==> src/rtl/trace_write_arbiter.sv <==
// trace_write_arbiter: round-robin write arbiter and circular trace buffer.
// Requesters hand completed records over valid/ready. Each accepted record
// is stamped with the cycle counter and source index, then stored. A host
// drains entries through the rd_* port.
//
// Ports:
//   clk, rst_n      clock, synchronous active-low reset
//   counter         free-running cycle count used as timestamp
//   enable, freeze  capture level / freeze pulse
//   req_valid/data  per-requester record handshake inputs
//   req_ready       one-hot grant (CAPTURE only)
//   rd_req          pop one entry
//   rd_valid/data/src/ts  popped entry, one cycle after rd_req
//   fill_level, full, empty, lost_count, state_o  status
//
// Build option: define TRACE_OVERWRITE_OLDEST_EN to overwrite the oldest
// entry when full instead of back-pressuring the requesters.
module trace_write_arbiter #(
    parameter int NUM_REQ      = 2,
    parameter int RECORD_WIDTH = 48,
    parameter int BUFFER_DEPTH = 16,
    parameter int TS_WIDTH     = 32,
    parameter int CNT_WIDTH    = 16
) (
    input  logic                            clk,
    input  logic                            rst_n,
    input  logic [TS_WIDTH-1:0]             counter,
    input  logic                            enable,
    input  logic                            freeze,
    input  logic [NUM_REQ-1:0]              req_valid,
    input  logic [NUM_REQ*RECORD_WIDTH-1:0] req_data,
    output logic [NUM_REQ-1:0]              req_ready,
    input  logic                            rd_req,
    output logic                            rd_valid,
    output logic [RECORD_WIDTH-1:0]         rd_data,
    output logic [$clog2(NUM_REQ):0]        rd_src,
    output logic [TS_WIDTH-1:0]             rd_ts,
    output logic [$clog2(BUFFER_DEPTH):0]   fill_level,
    output logic                            full,
    output logic                            empty,
    output logic [CNT_WIDTH-1:0]            lost_count,
    output logic [1:0]                      state_o
);

    localparam int AW = $clog2(BUFFER_DEPTH);
    localparam int PW = AW + 1;
    localparam int SW = $clog2(NUM_REQ) + 1;
    localparam int EW = TS_WIDTH + SW + RECORD_WIDTH;

`ifdef TRACE_OVERWRITE_OLDEST_EN
    localparam bit OVW = 1'b1;
`else
    localparam bit OVW = 1'b0;
`endif

    typedef enum logic [1:0] {
        ST_IDLE    = 2'd0,
        ST_CAPTURE = 2'd1,
        ST_FREEZE  = 2'd2
    } state_t;

    state_t                  state_q, state_d;
    logic [PW-1:0]           wr_ptr_q, wr_ptr_d;
    logic [PW-1:0]           rd_ptr_q, rd_ptr_d;
    logic [SW-1:0]           rr_last_q, rr_last_d;
    logic                    rd_valid_q, rd_valid_d;
    logic [RECORD_WIDTH-1:0] rd_data_q, rd_data_d;
    logic [SW-1:0]           rd_src_q, rd_src_d;
    logic [TS_WIDTH-1:0]     rd_ts_q, rd_ts_d;
    logic [CNT_WIDTH-1:0]    lost_q, lost_d;
    logic [EW-1:0]           mem_q [BUFFER_DEPTH];

    logic                    full_w, empty_w;
    logic                    can_grant, xfer, rd_fire, lost_evt;
    logic [SW-1:0]           grant_idx;
    logic [RECORD_WIDTH-1:0] grant_data;
    logic [EW-1:0]           wr_entry, rd_entry;
    int                      idx;

    assign empty_w = (wr_ptr_q == rd_ptr_q);
    assign full_w  = (wr_ptr_q[AW] != rd_ptr_q[AW]) &&
                     (wr_ptr_q[AW-1:0] == rd_ptr_q[AW-1:0]);

    // Grant decision uses the registered full flag, so a pop that frees a
    // slot only opens the write port on the following cycle.
    assign can_grant = (state_q == ST_CAPTURE) && (!full_w || OVW);

    always_comb begin
        req_ready = '0;
        grant_idx = '0;
        xfer      = 1'b0;
        idx       = 0;
        if (can_grant) begin
            for (int k = 1; k <= NUM_REQ; k++) begin
                idx = (int'(rr_last_q) + k) % NUM_REQ;
                if (!xfer && req_valid[idx]) begin
                    xfer           = 1'b1;
                    req_ready[idx] = 1'b1;
                    grant_idx      = SW'(idx);
                end
            end
        end
    end

    assign grant_data = req_data[grant_idx*RECORD_WIDTH +: RECORD_WIDTH];
    assign wr_entry   = {counter, grant_idx, grant_data};
    assign rd_fire    = rd_req && !empty_w;
    assign rd_entry   = mem_q[rd_ptr_q[AW-1:0]];

    // Full-cycle loss: a blocked request without overwrite, or an
    // overwrite of the oldest entry with it.
    assign lost_evt = (state_q == ST_CAPTURE) && (|req_valid) && full_w;

    always_comb begin
        state_d    = state_q;
        wr_ptr_d   = wr_ptr_q;
        rd_ptr_d   = rd_ptr_q;
        rr_last_d  = rr_last_q;
        rd_valid_d = rd_fire;
        rd_data_d  = rd_data_q;
        rd_src_d   = rd_src_q;
        rd_ts_d    = rd_ts_q;
        lost_d     = lost_q;

        if (rd_fire) begin
            {rd_ts_d, rd_src_d, rd_data_d} = rd_entry;
            rd_ptr_d = rd_ptr_q + 1'b1;
        end

        if (xfer) begin
            wr_ptr_d  = wr_ptr_q + 1'b1;
            rr_last_d = grant_idx;
            // Overwrite drops the oldest; a coincident pop already did.
            if (full_w && !rd_fire) begin
                rd_ptr_d = rd_ptr_q + 1'b1;
            end
        end

        if (lost_evt && (lost_q != '1)) begin
            lost_d = lost_q + 1'b1;
        end

        unique case (state_q)
            ST_IDLE: begin
                if (enable) state_d = ST_CAPTURE;
            end
            ST_CAPTURE: begin
                if (freeze)       state_d = ST_FREEZE;
                else if (!enable) state_d = ST_IDLE;
            end
            ST_FREEZE: begin
                if (empty_w && !rd_valid_q) state_d = ST_IDLE;
            end
            default: state_d = ST_IDLE;
        endcase
    end

    always_ff @(posedge clk) begin
        if (!rst_n) begin
            state_q    <= ST_IDLE;
            wr_ptr_q   <= '0;
            rd_ptr_q   <= '0;
            rr_last_q  <= SW'(NUM_REQ - 1);
            rd_valid_q <= 1'b0;
            rd_data_q  <= '0;
            rd_src_q   <= '0;
            rd_ts_q    <= '0;
            lost_q     <= '0;
        end else begin
            state_q    <= state_d;
            wr_ptr_q   <= wr_ptr_d;
            rd_ptr_q   <= rd_ptr_d;
            rr_last_q  <= rr_last_d;
            rd_valid_q <= rd_valid_d;
            rd_data_q  <= rd_data_d;
            rd_src_q   <= rd_src_d;
            rd_ts_q    <= rd_ts_d;
            lost_q     <= lost_d;
        end
    end

    // Storage is not reset; the pointers alone define valid contents.
    always_ff @(posedge clk) begin
        if (rst_n && xfer) begin
            mem_q[wr_ptr_q[AW-1:0]] <= wr_entry;
        end
    end

    assign rd_valid   = rd_valid_q;
    assign rd_data    = rd_data_q;
    assign rd_src     = rd_src_q;
    assign rd_ts      = rd_ts_q;
    assign fill_level = wr_ptr_q - rd_ptr_q;
    assign full       = full_w;
    assign empty      = empty_w;
    assign lost_count = lost_q;
    assign state_o    = state_q;

endmodule
==> config.mk <==
export PLATFORM = ihp-sg13g2
export DESIGN_NAME = trace_write_arbiter
export DESIGN_NICKNAME = d
export VERILOG_FILES = /design/src/rtl/trace_write_arbiter.sv
export SDC_FILE = /design/constraint.sdc
export NUM_CORES = 1
export LEC_CHECK = 0
export BUFFER_PORTS_ARGS = -buffer_cell sg13g2_buf_2
export CORE_UTILIZATION = 55
export DETAILED_ROUTE_END_ITERATION = 6
export PLACE_DENSITY = 0.78
export RECOVER_POWER = 100
export SYNTH_ARGS = -nofsm -noshare
export SYNTH_HDL_FRONTEND = slang
export SYNTH_SLANG_ARGS = --single-unit
==> constraint.sdc <==
create_clock -name clk -period 3.78 [get_ports clk]
set_input_delay 0.189 -clock clk [delete_from_list [all_inputs] [get_ports clk]]
set_output_delay 0.189 -clock clk [all_outputs]
set_load 0.02 [all_outputs]
==> out/results.tsv, run 1 <==
metric	value	unit
outcome	complete, but fails checks	
violations	fanout limit	
slowest_delay	0.98	ns
seq_power_share	0.558	
p_sw	6.016	mW
antenna_found_initial	2	
initial_utilization	0.5557	
io_buffer_count	243	
synth_top_area_frac	0.5783	
grt_pass1_vias	41700	
critPathMaxFanout	8	
p_comb_frac	0.078	
via_per_inst	6.045	
die_h	500.5	um
io-pin-count	245	
total_leakage_power	5639	nW
grt_first_pass_wirelength	328.0	mm
rows	122	
drv_cap	0	
fin_crit	3.208	ns
switching_share	0.1587	
area_growth	17.95	%
worst_path_most_repeated_cell	buf_1	
setup_violations	0	
power.density	269.7	nW/um^2
ir_drop	12080	uV
holdPathStages	3	
p_clk_frac	0.364	
timing.rr.end	mem_q[7][31]	
num_antenna_cells	0	
drv_fanout	1	
grt_usage	0.1113	
worstPathCellList	xnor2_1, and4_1, buf_1, a21o_1, nor4_1, buf_8, buf_1, buf_1, mux2_1	
worstMarginPinSlew	1.230	ns
drive_above_1_share	0.06120	
synth_area	119200	um^2
cp.arrival	3.51	ns
die_x	500.5	um
fin_skew	0.01040	ns
ys_ff_latch	1407	
overflow	0	
clkTransAtPathRegs	0.02	ns
hold_slack	0.09270	ns
die_area	250500	um^2
final_cell_count_no_fill	6340	
tns	0	ns
grt_max_degree	17	
finalMaxSlewViolations	0	
ant_nets	0	
startpoint_type	flip-flop	
drc_errors	0	
core-area	214500	um^2
yosys_warnings	1	
rsz0062_at_grt	false	
avgSynthCellArea	27.84	um^2
cp-end-kind	flip-flop	
rrSetupSlack	0.57	ns
place_hpwl	163.2	mm
postRouteWirelength	221.3	mm
hold_viol	0	
synthTopCellsByArea	dfrbpq_1 (58%), mux2_1 (21%), mux4_1 (10%)	
ys.flop_type	dfrbpq_1	
drtIter0Drc	1676	
yosys-top-cells-count	dfrbpq_1 (1407), mux2_1 (1349), mux4_1 (324)	
relSlewSlack	0.5093	
dp.cells	6052	
r2r-start	rd_ptr_q[0]	
dr_total_vias	38320	
synth.most_common_cell	dfrbpq_1	
place.gp.congestion	0.4794	
wl_per_cell	34.90	um
crit_required	4.08	ns
ys_types	34	
internal_power	31.90	mW
cts_tree	done	
cts_sinks	1407	
fin_nets	6460	
critPathKind	reg2reg	
min-delay-start	rst_n	
syn_inst	4282	
clock.fmax	311.7	MHz
synth_seq_area_share	0.5783	
worst_hold_path_type	in2reg	
root_buffer	buf_16	
h-tree-depth	5	
num_tap_cells	0	
min_period_over_period	0.8487	
cts_made_buffers	225	
fillers	9147	
yosys.area.top_type	dfrbpq_1	
clk_latency	0.42	ns
drt-pass1-iter-count	5	
whs_endpoint	wr_ptr_q[2]	
rr_worst_depth	9	
clock_path_buffers	4	
slowest_stage	nor4_1	
final cells by class:
| type | instances | area [um^2] | area share |
|---|---|---|---|
| repair buffers | 916 | 7414 | 0.05273 |
| clock inverters | 1 | 5.443 | 0.00003872 |
| multi-input cells | 2273 | 42580 | 0.3029 |
| inverters | 94 | 511.7 | 0.003639 |
| tie cells | 1408 | 10220 | 0.07268 |
| clock buffers | 241 | 10930 | 0.07776 |
| flip-flops and latches | 1407 | 68930 | 0.4903 |
repair_timing:
action | in CTS | in global routing
endpoints found under the hold margin | 77 | 0
setup buffers | 0 | 0
hold buffers | 46 | 0
gates resized for setup | 0 | 0
cells in the final DEF (no fill, tap or decap), types with 9 or more instances in the layout:
| cell | n |
|---|---|
| nor2_1 | 28 |
| nand3_1 | 96 |
| a22oi_1 | 166 |
| o21ai_1 | 96 |
| and2_1 | 11 |
| buf_1 | 724 |
| dfrbpq_1 | 1407 |
| nor3_1 | 11 |
| dlygate4sd3_1 | 46 |
| mux4_1 | 324 |
| mux2_1 | 1349 |
| inv_1 | 95 |
| nand2_1 | 97 |
| nor4_1 | 9 |
| buf_2 | 139 |
| a21oi_1 | 18 |
| buf_16 | 241 |
| tiehi | 1407 |
| xnor2_1 | 15 |
cells by family (layout without fill, tap and decap cells):
group / after synthesis / after routing / synth area share
multiplexers: 1673 / 1673 / 0.3089
flip-flops: 1407 / 1407 / 0.5783
buffers and inverters: 600 / 1252 / 0.06376
AND/OR/NAND/NOR: 298 / 298 / 0.02242
AO/OA/AOI/OAI: 285 / 285 / 0.02437
XOR/XNOR: 17 / 17 / 0.002070
other: 2 / 1408 / 0.0001218
sequential cells by signal, indices dropped and copies added, names as in the netlist:
register / count
mem_q: 1296
rd_data: 48
rd_ts: 32
lost_count: 16
rd_ptr_q: 5
wr_ptr_q: 5
state_o: 2
rd_src: 1
rd_valid: 1
rr_last_q: 1
power by group through the flow:
stage | Clock [mW] | Combinational [mW] | Sequential [mW]
after floorplan | 0 | 2.42 | 21.3
after global placement | 0 | 2.88 | 21.3
after detailed placement | 0 | 2.90 | 21.3
after CTS | 13.8 | 2.95 | 21.2
after global routing | 14.4 | 3.15 | 21.2
final | 13.8 | 2.94 | 21.2
worst max-delay path: cells and delay by family (launching register included):
| kind | cells | cell delay (ns) |
|---|---|---|
| buffers and inverters | 4 | 0.99 |
| multiplexers | 1 | 0.17 |
| flip-flops | 1 | 0.31 |
| AND/OR/NAND/NOR | 2 | 1.15 |
| AO/OA/AOI/OAI | 1 | 0.23 |
| XOR/XNOR | 1 | 0.23 |
layer usage:
layer   up-vias  routed length, um  track usage
Metal5        -                 37            0
Metal1    19820                  -            -
Metal2    18020             118100       0.2684
Metal4        6               3592     0.001283
Metal3      473              99550       0.1828
per-stage QoR:
step	area (um^2)	power (mW)	worst slack (ns)	util
floorplan	129400	23.70	2.191	-
global placement	129300	24.20	0.8968	0.6028
detailed placement	129300	24.23	0.8238	0.6028
CTS	141000	37.96	0.7994	0.6573
global route	140600	38.74	0.3577	0.6555
finish	140600	37.92	0.5720	0.6555
worst max path at each step:
stage	startpoint	to	slack [ns]	cells after the start
5_1_grt	wr_ptr_q[0]	mem_q[5][42]	0.36	9
3_3_place_gp	rd_ptr_q[0]	rd_ts[23]	0.90	10
6_report	rd_ptr_q[0]	mem_q[7][31]	0.57	9
3_5_place_dp	rd_ptr_q[0]	rd_ts[23]	0.82	10
4_1_cts	rd_ptr_q[0]	rd_ts[23]	0.80	10
2_1_floorplan	wr_ptr_q[2]	mem_q[10][27]	2.19	12
Power figures use the tool's default switching activity.
==> inputs of run 2 (changes only) <==
==> constraint.sdc (replaced) <==
create_clock -name clk -period 3.26 [get_ports clk]
set_input_delay 0.163 -clock clk [delete_from_list [all_inputs] [get_ports clk]]
set_output_delay 0.163 -clock clk [all_outputs]
set_load 0.02 [all_outputs]
==> out/results.tsv, run 2 (synthesis gave the netlist of run 1 again) <==
metric	value	unit	change
clk_latency	0.44	ns	was 0.42 ns
startpoint_type	flip-flop		unchanged
die_x	500.5	um	unchanged
setup_violations	0		unchanged
total_leakage_power	5595	nW	was 5639 nW
critPathMaxFanout	8		unchanged
dr_total_vias	38750		was 38320
ant_nets	0		unchanged
top_layer	Metal5		unchanged
cp_num_buf_inv	3		was 4
io-pin-count	245		unchanged
crit_required	3.57	ns	was 4.08 ns
via_per_inst	6.061		was 6.045
power.density	311.9	nW/um^2	was 269.7 nW/um^2
fin_area	141300	um^2	was 140600 um^2
relSlewSlack	0.5643		was 0.5093
clock_path_buffers	4		unchanged
cts_tree	done		unchanged
drt-pass1-iter-count	5		unchanged
io_buffer_count	243		unchanged
layout_common_cells	dfrbpq_1 (1407), tiehi (1407), mux2_1 (1349)		unchanged
drc_errors	0		unchanged
min_period_over_period	0.8930		was 0.8487
wl_per_cell	35.25	um	was 34.90 um
root_buffer	buf_16		unchanged
overflow	0		unchanged
drv_cap	0		unchanged
hold_viol	0		unchanged
drive_above_1_share	0.06320		was 0.06120
slowest_stage	nand4_1		was nor4_1
clock.fmax	343.5	MHz	was 311.7 MHz
rsz0062_at_grt	false		unchanged
cp.arrival	3.22	ns	was 3.51 ns
fin_crit	2.911	ns	was 3.208 ns
postRouteWirelength	225.3	mm	was 221.3 mm
h-tree-depth	5		unchanged
core-area	214500	um^2	unchanged
drv_fanout	1		unchanged
tns	0	ns	unchanged
wl_metal2	120.3	mm	was 118.1 mm
ir_drop	7408	uV	was 12080 uV
die_area	250500	um^2	unchanged
dp.cells	6079		was 6052
cp-end-kind	flip-flop		unchanged
violations	fanout limit		unchanged
antenna_found_initial	2		unchanged
wl_metal4	4.456	mm	was 3.592 mm
grt_max_degree	17		unchanged
place_hpwl	164.7	mm	was 163.2 mm
place.gp.congestion	0.4801		was 0.4794
slowest_delay	0.91	ns	was 0.98 ns
die_h	500.5	um	unchanged
initial_utilization	0.5557		unchanged
outcome	complete, but fails checks		unchanged
cts_made_buffers	225		unchanged
dpl_cell_area	129700	um^2	was 129300 um^2
fin_skew	0.02020	ns	was 0.01040 ns
cp_top_family	simple AND/OR/NAND/NOR gates		unchanged
grt_usage	0.1141		was 0.1113
cts_sinks	1407		unchanged
worst_path_most_repeated_cell	buf_1		unchanged
drtIter0Drc	1755		was 1676
clkTransAtPathRegs	0.03	ns	was 0.02 ns
critPathKind	reg2reg		unchanged
fin_nets	6512		was 6460
area_growth	18.54	%	was 17.95%
worstPathCellList	xnor2_1, and4_1, buf_1, a21oi_1, nand4_1, buf_1, buf_1, mux2_1		was xnor2_1, and4_1, buf_1, a21o_1, nor4_1, buf_8, buf_1, buf_1, mux2_1
grt_pass1_vias	42240		was 41700
metal3_length	100.6	mm	was 99.55 mm
worstMarginPinSlew	1.093	ns	was 1.230 ns
finalMaxSlewViolations	0		unchanged
grt_first_pass_wirelength	335.7	mm	was 328.0 mm
num_tap_cells	0		unchanged
largest_register_ffs	1296		unchanged
final_cell_count_no_fill	6393		was 6340
worst_hold_path_type	in2reg		unchanged
rows	122		unchanged
## run 2: cell count changes in the layout (fill, tap and decap cells not counted), sizes merged
| cell | change |
|---|---|
| dlygate4sd3 | +25 |
| buf | +26 |
| dlygate4sd2 | +1 |
| antennanp | +1 |
## run 2: layout make-up
| type | count | area (um^2) |
|---|---|---|
| repair buffers | 968 | 8069 |
| diodes | 1 | 5.443 |
| clock buffers | 241 | 10930 |
| inverters | 94 | 511.7 |
| clock inverters | 1 | 5.443 |
| fillers | 9172 | 73210 |
| flip-flops and latches | 1407 | 68930 |
| tie cells | 1408 | 10220 |
| multi-input cells | 2273 | 42610 |
## run 2: worst paths after layout
| path | start | to | slack, ns | depth (start not counted) |
|---|---|---|---|---|
| max | rd_ptr_q[0] | mem_q[11][26] | 0.35 | 8 |
| max reg2reg | rd_ptr_q[0] | mem_q[11][26] | 0.35 | 8 |
| min reg2reg | rd_data[0] | rd_data[0] | 0.29 | 2 |
| min | rst_n | wr_ptr_q[2] | 0.10 | 3 |
## run 2: layer usage
metal,up-vias,global-route usage
Metal5,-,0
Metal4,2,0.002286
Metal3,548,0.1854
Metal2,18240,0.2763
Metal1,19960,-
## run 2: through the flow
step | setup slack [ns] | power [mW] | hold slack, ns | util
finish | 0.3488 | 44.07 | 0.1010 | 0.6587
global route | 0.1323 | 45.00 | 0.009119 | 0.6587
CTS | 0.4209 | 44.09 | 0.0004880 | 0.6609
detailed placement | 0.4229 | 28.11 | 0.2897 | 0.6045
global placement | 0.4374 | 28.07 | 0.2905 | 0.6045
floorplan | 1.671 | 27.48 | 0.2385 | -
## run 2: tightest hold or removal path, stage by stage
cell,delay [ns]
buf_2,0.11
nand2_1,0.13
o21ai_1,0.08
## run 2: where the power goes
part | total (mW) | internal (mW) | switching, mW
Combinational | 3.46 | 1.97 | 1.49
Clock | 16.1 | 10.7 | 5.32
Sequential | 24.5 | 24.3 | 0.246
## run 2: repair_timing
item,4_1_cts,5_1_grt
hold buffers,71,0
endpoints found under the hold margin,107,0
setup buffers,0,0
resized for setup,0,0
==> inputs of run 3 (changes only) <==
--- a/config.mk
+++ b/config.mk
@@ -8,8 +8,10 @@
 export BUFFER_PORTS_ARGS = -buffer_cell sg13g2_buf_2
 export CORE_UTILIZATION = 55
 export DETAILED_ROUTE_END_ITERATION = 6
+export GPL_TIMING_DRIVEN = 0
 export PLACE_DENSITY = 0.78
 export RECOVER_POWER = 100
+export SKIP_CTS_REPAIR_TIMING = 1
 export SYNTH_ARGS = -nofsm -noshare
 export SYNTH_HDL_FRONTEND = slang
 export SYNTH_SLANG_ARGS = --single-unit
==> out/results.tsv, run 3 (synthesis gave the netlist of run 1 again) <==
metric	value	unit	change
outcome	complete, but fails checks		unchanged
violations	fanout limit		unchanged
ir_drop	6020	uV	was 7408 uV
fin_nets	6653		was 6512
internal_power	37.10	mW	was 37.01 mW
worstPathCellList	dlygate4sd3_1, dlygate4sd3_1, buf_1, inv_1, dlygate4sd2_1, buf_1, nor2_1, nand2_1, nor3_1, buf_1, buf_1, buf_1, mux2_1		was xnor2_1, and4_1, buf_1, a21oi_1, nand4_1, buf_1, buf_1, mux2_1
slowest_stage	buf_1		was nand4_1
cp-end-kind	flip-flop		unchanged
cts_sinks	1407		unchanged
crit_required	3.57	ns	about the same
critPathKind	in2reg		was reg2reg
setup_violations	0		unchanged
power.density	310.5	nW/um^2	was 311.9 nW/um^2
num_antenna_cells	0		was 1
area_growth	19.87	%	was 18.54%
antenna_found_initial	5		was 2
layout_common_cells	dfrbpq_1 (1407), tiehi (1407), mux2_1 (1347)		was dfrbpq_1 (1407), tiehi (1407), mux2_1 (1349)
tns	0	ns	unchanged
drv_cap	0		unchanged
fillers	9141		was 9172
clock_path_buffers	4		unchanged
fin_skew	0.01239	ns	was 0.02020 ns
root_buffer	buf_16		unchanged
grt_pass1_vias	42940		was 42240
startpoint_type	input port		was flip-flop
die_h	500.5	um	unchanged
grt_first_pass_wirelength	372.3	mm	was 335.7 mm
final_util	0.6661		was 0.6587
largest_register_ffs	1296		unchanged
ant_nets	0		unchanged
finalMaxSlewViolations	0		unchanged
cts_made_buffers	225		unchanged
place.gp.congestion	0.4775		was 0.4801
overflow	0		unchanged
hold_slack	0.1247	ns	was 0.1010 ns
seq_power_share	0.553		was 0.557
drive_above_1_share	0.06796		was 0.06320
initial_utilization	0.5557		unchanged
via_per_inst	6.247		was 6.061
worst_hold_path_type	in2reg		unchanged
clkTransAtPathRegs	0.02	ns	was 0.03 ns
p_clk_frac	0.363		was 0.365
clock.fmax	316.6	MHz	was 343.5 MHz
fin_crit	3.159	ns	was 2.911 ns
relSlewSlack	0.6775		was 0.5643
cp.arrival	3.46	ns	was 3.22 ns
rows	122		unchanged
place_hpwl	193.5	mm	was 164.7 mm
clk_latency	0.43	ns	was 0.44 ns
switching_share	0.1635		was 0.1601
fin_area	142900	um^2	was 141300 um^2
seqCellArea	68930	um^2	unchanged
multi_input_area	42600	um^2	was 42610 um^2
h-tree-depth	5		unchanged
grt_usage	0.1317		was 0.1141
critPathMaxFanout	8		unchanged
p_comb_frac	0.084		was 0.079
hold_viol	0		unchanged
rsz0062_at_grt	false		unchanged
worst_path_most_repeated_cell	buf_1		unchanged
drtIter0Drc	2346		was 1755
slowest_delay	0.48	ns	was 0.91 ns
dpl_cell_area	133900	um^2	was 129700 um^2
cp_num_buf_inv	9		was 3
min_period_over_period	0.9689		was 0.8930
wl_per_cell	40.13	um	was 35.25 um
core-area	214500	um^2	unchanged
cp_top_family	buffers and inverters		was simple AND/OR/NAND/NOR gates
grt_max_degree	17		unchanged
postRouteWirelength	262.2	mm	was 225.3 mm
drt-pass1-iter-count	5		unchanged
io_buffer_count	210		was 243
dr_total_vias	40810		was 38750
die_area	250500	um^2	unchanged
total_leakage_power	5517	nW	was 5595 nW
num_tap_cells	0		unchanged
worstMarginPinSlew	0.8086	ns	was 1.093 ns
p_sw	7.255	mW	was 7.054 mW
cts_tree	done		unchanged
io-pin-count	245		unchanged
die_x	500.5	um	unchanged
drv_fanout	1		unchanged
drc_errors	0		unchanged
[run 3: area by class of cell]
cell class,instances,area share
clock buffer,241,0.07652
sequential,1407,0.4824
inverter,94,0.003581
clock inverter,1,0.00003810
tie,1408,0.07152
buffer,506,0.03335
timing repair buffer,603,0.03435
multi-input combinational,2273,0.2982
[run 3: worst min-delay path, delay by kind of cell]
family / cells / cell delay (ns)
multiplexers: 2 / 0.19
buffers and inverters: 2 / 0.13
[run 3: layer usage]
metal / wire length, um / share of wire / global-route usage
Metal2: 134900 / 0.51 / 0.3124
Metal3: 117900 / 0.45 / 0.2156
Metal4: 8819 / 0.034 / 0.005986
Metal5: 634 / 0.0024 / 0.001311
[run 3: per-stage QoR]
step	power (mW)	setup slack (ns)	std cells
6_report	44.36	0.1015	6533
5_1_grt	45.18	0.004302	6533
4_1_cts	44.39	-0.5860	6493
3_5_place_dp	28.45	-0.5611	6251
3_3_place_gp	28.28	1.140	5898
2_1_floorplan	27.48	1.671	5688
[run 3: path summary, 6_finish.rpt]
check | from | end | slack, ns | cells after the start
worst max-delay path | rst_n | mem_q[9][73] | 0.10 | 13
worst max register to register | rd_ptr_q[1] | mem_q[15][36] | 0.21 | 13
worst min register to register | rd_data[6] | rd_data[6] | 0.29 | 2
worst min-delay path | req_data[35] | mem_q[0][35] | 0.12 | 4
[run 3: power by group through the flow]
stage	clock network (mW)	logic, mW	registers [mW]
floorplan	0	2.81	24.7
global placement	0	3.59	24.7
detailed placement	0	3.74	24.7
CTS	16.1	3.77	24.5
global route	16.7	3.93	24.6
finish	16.1	3.72	24.5
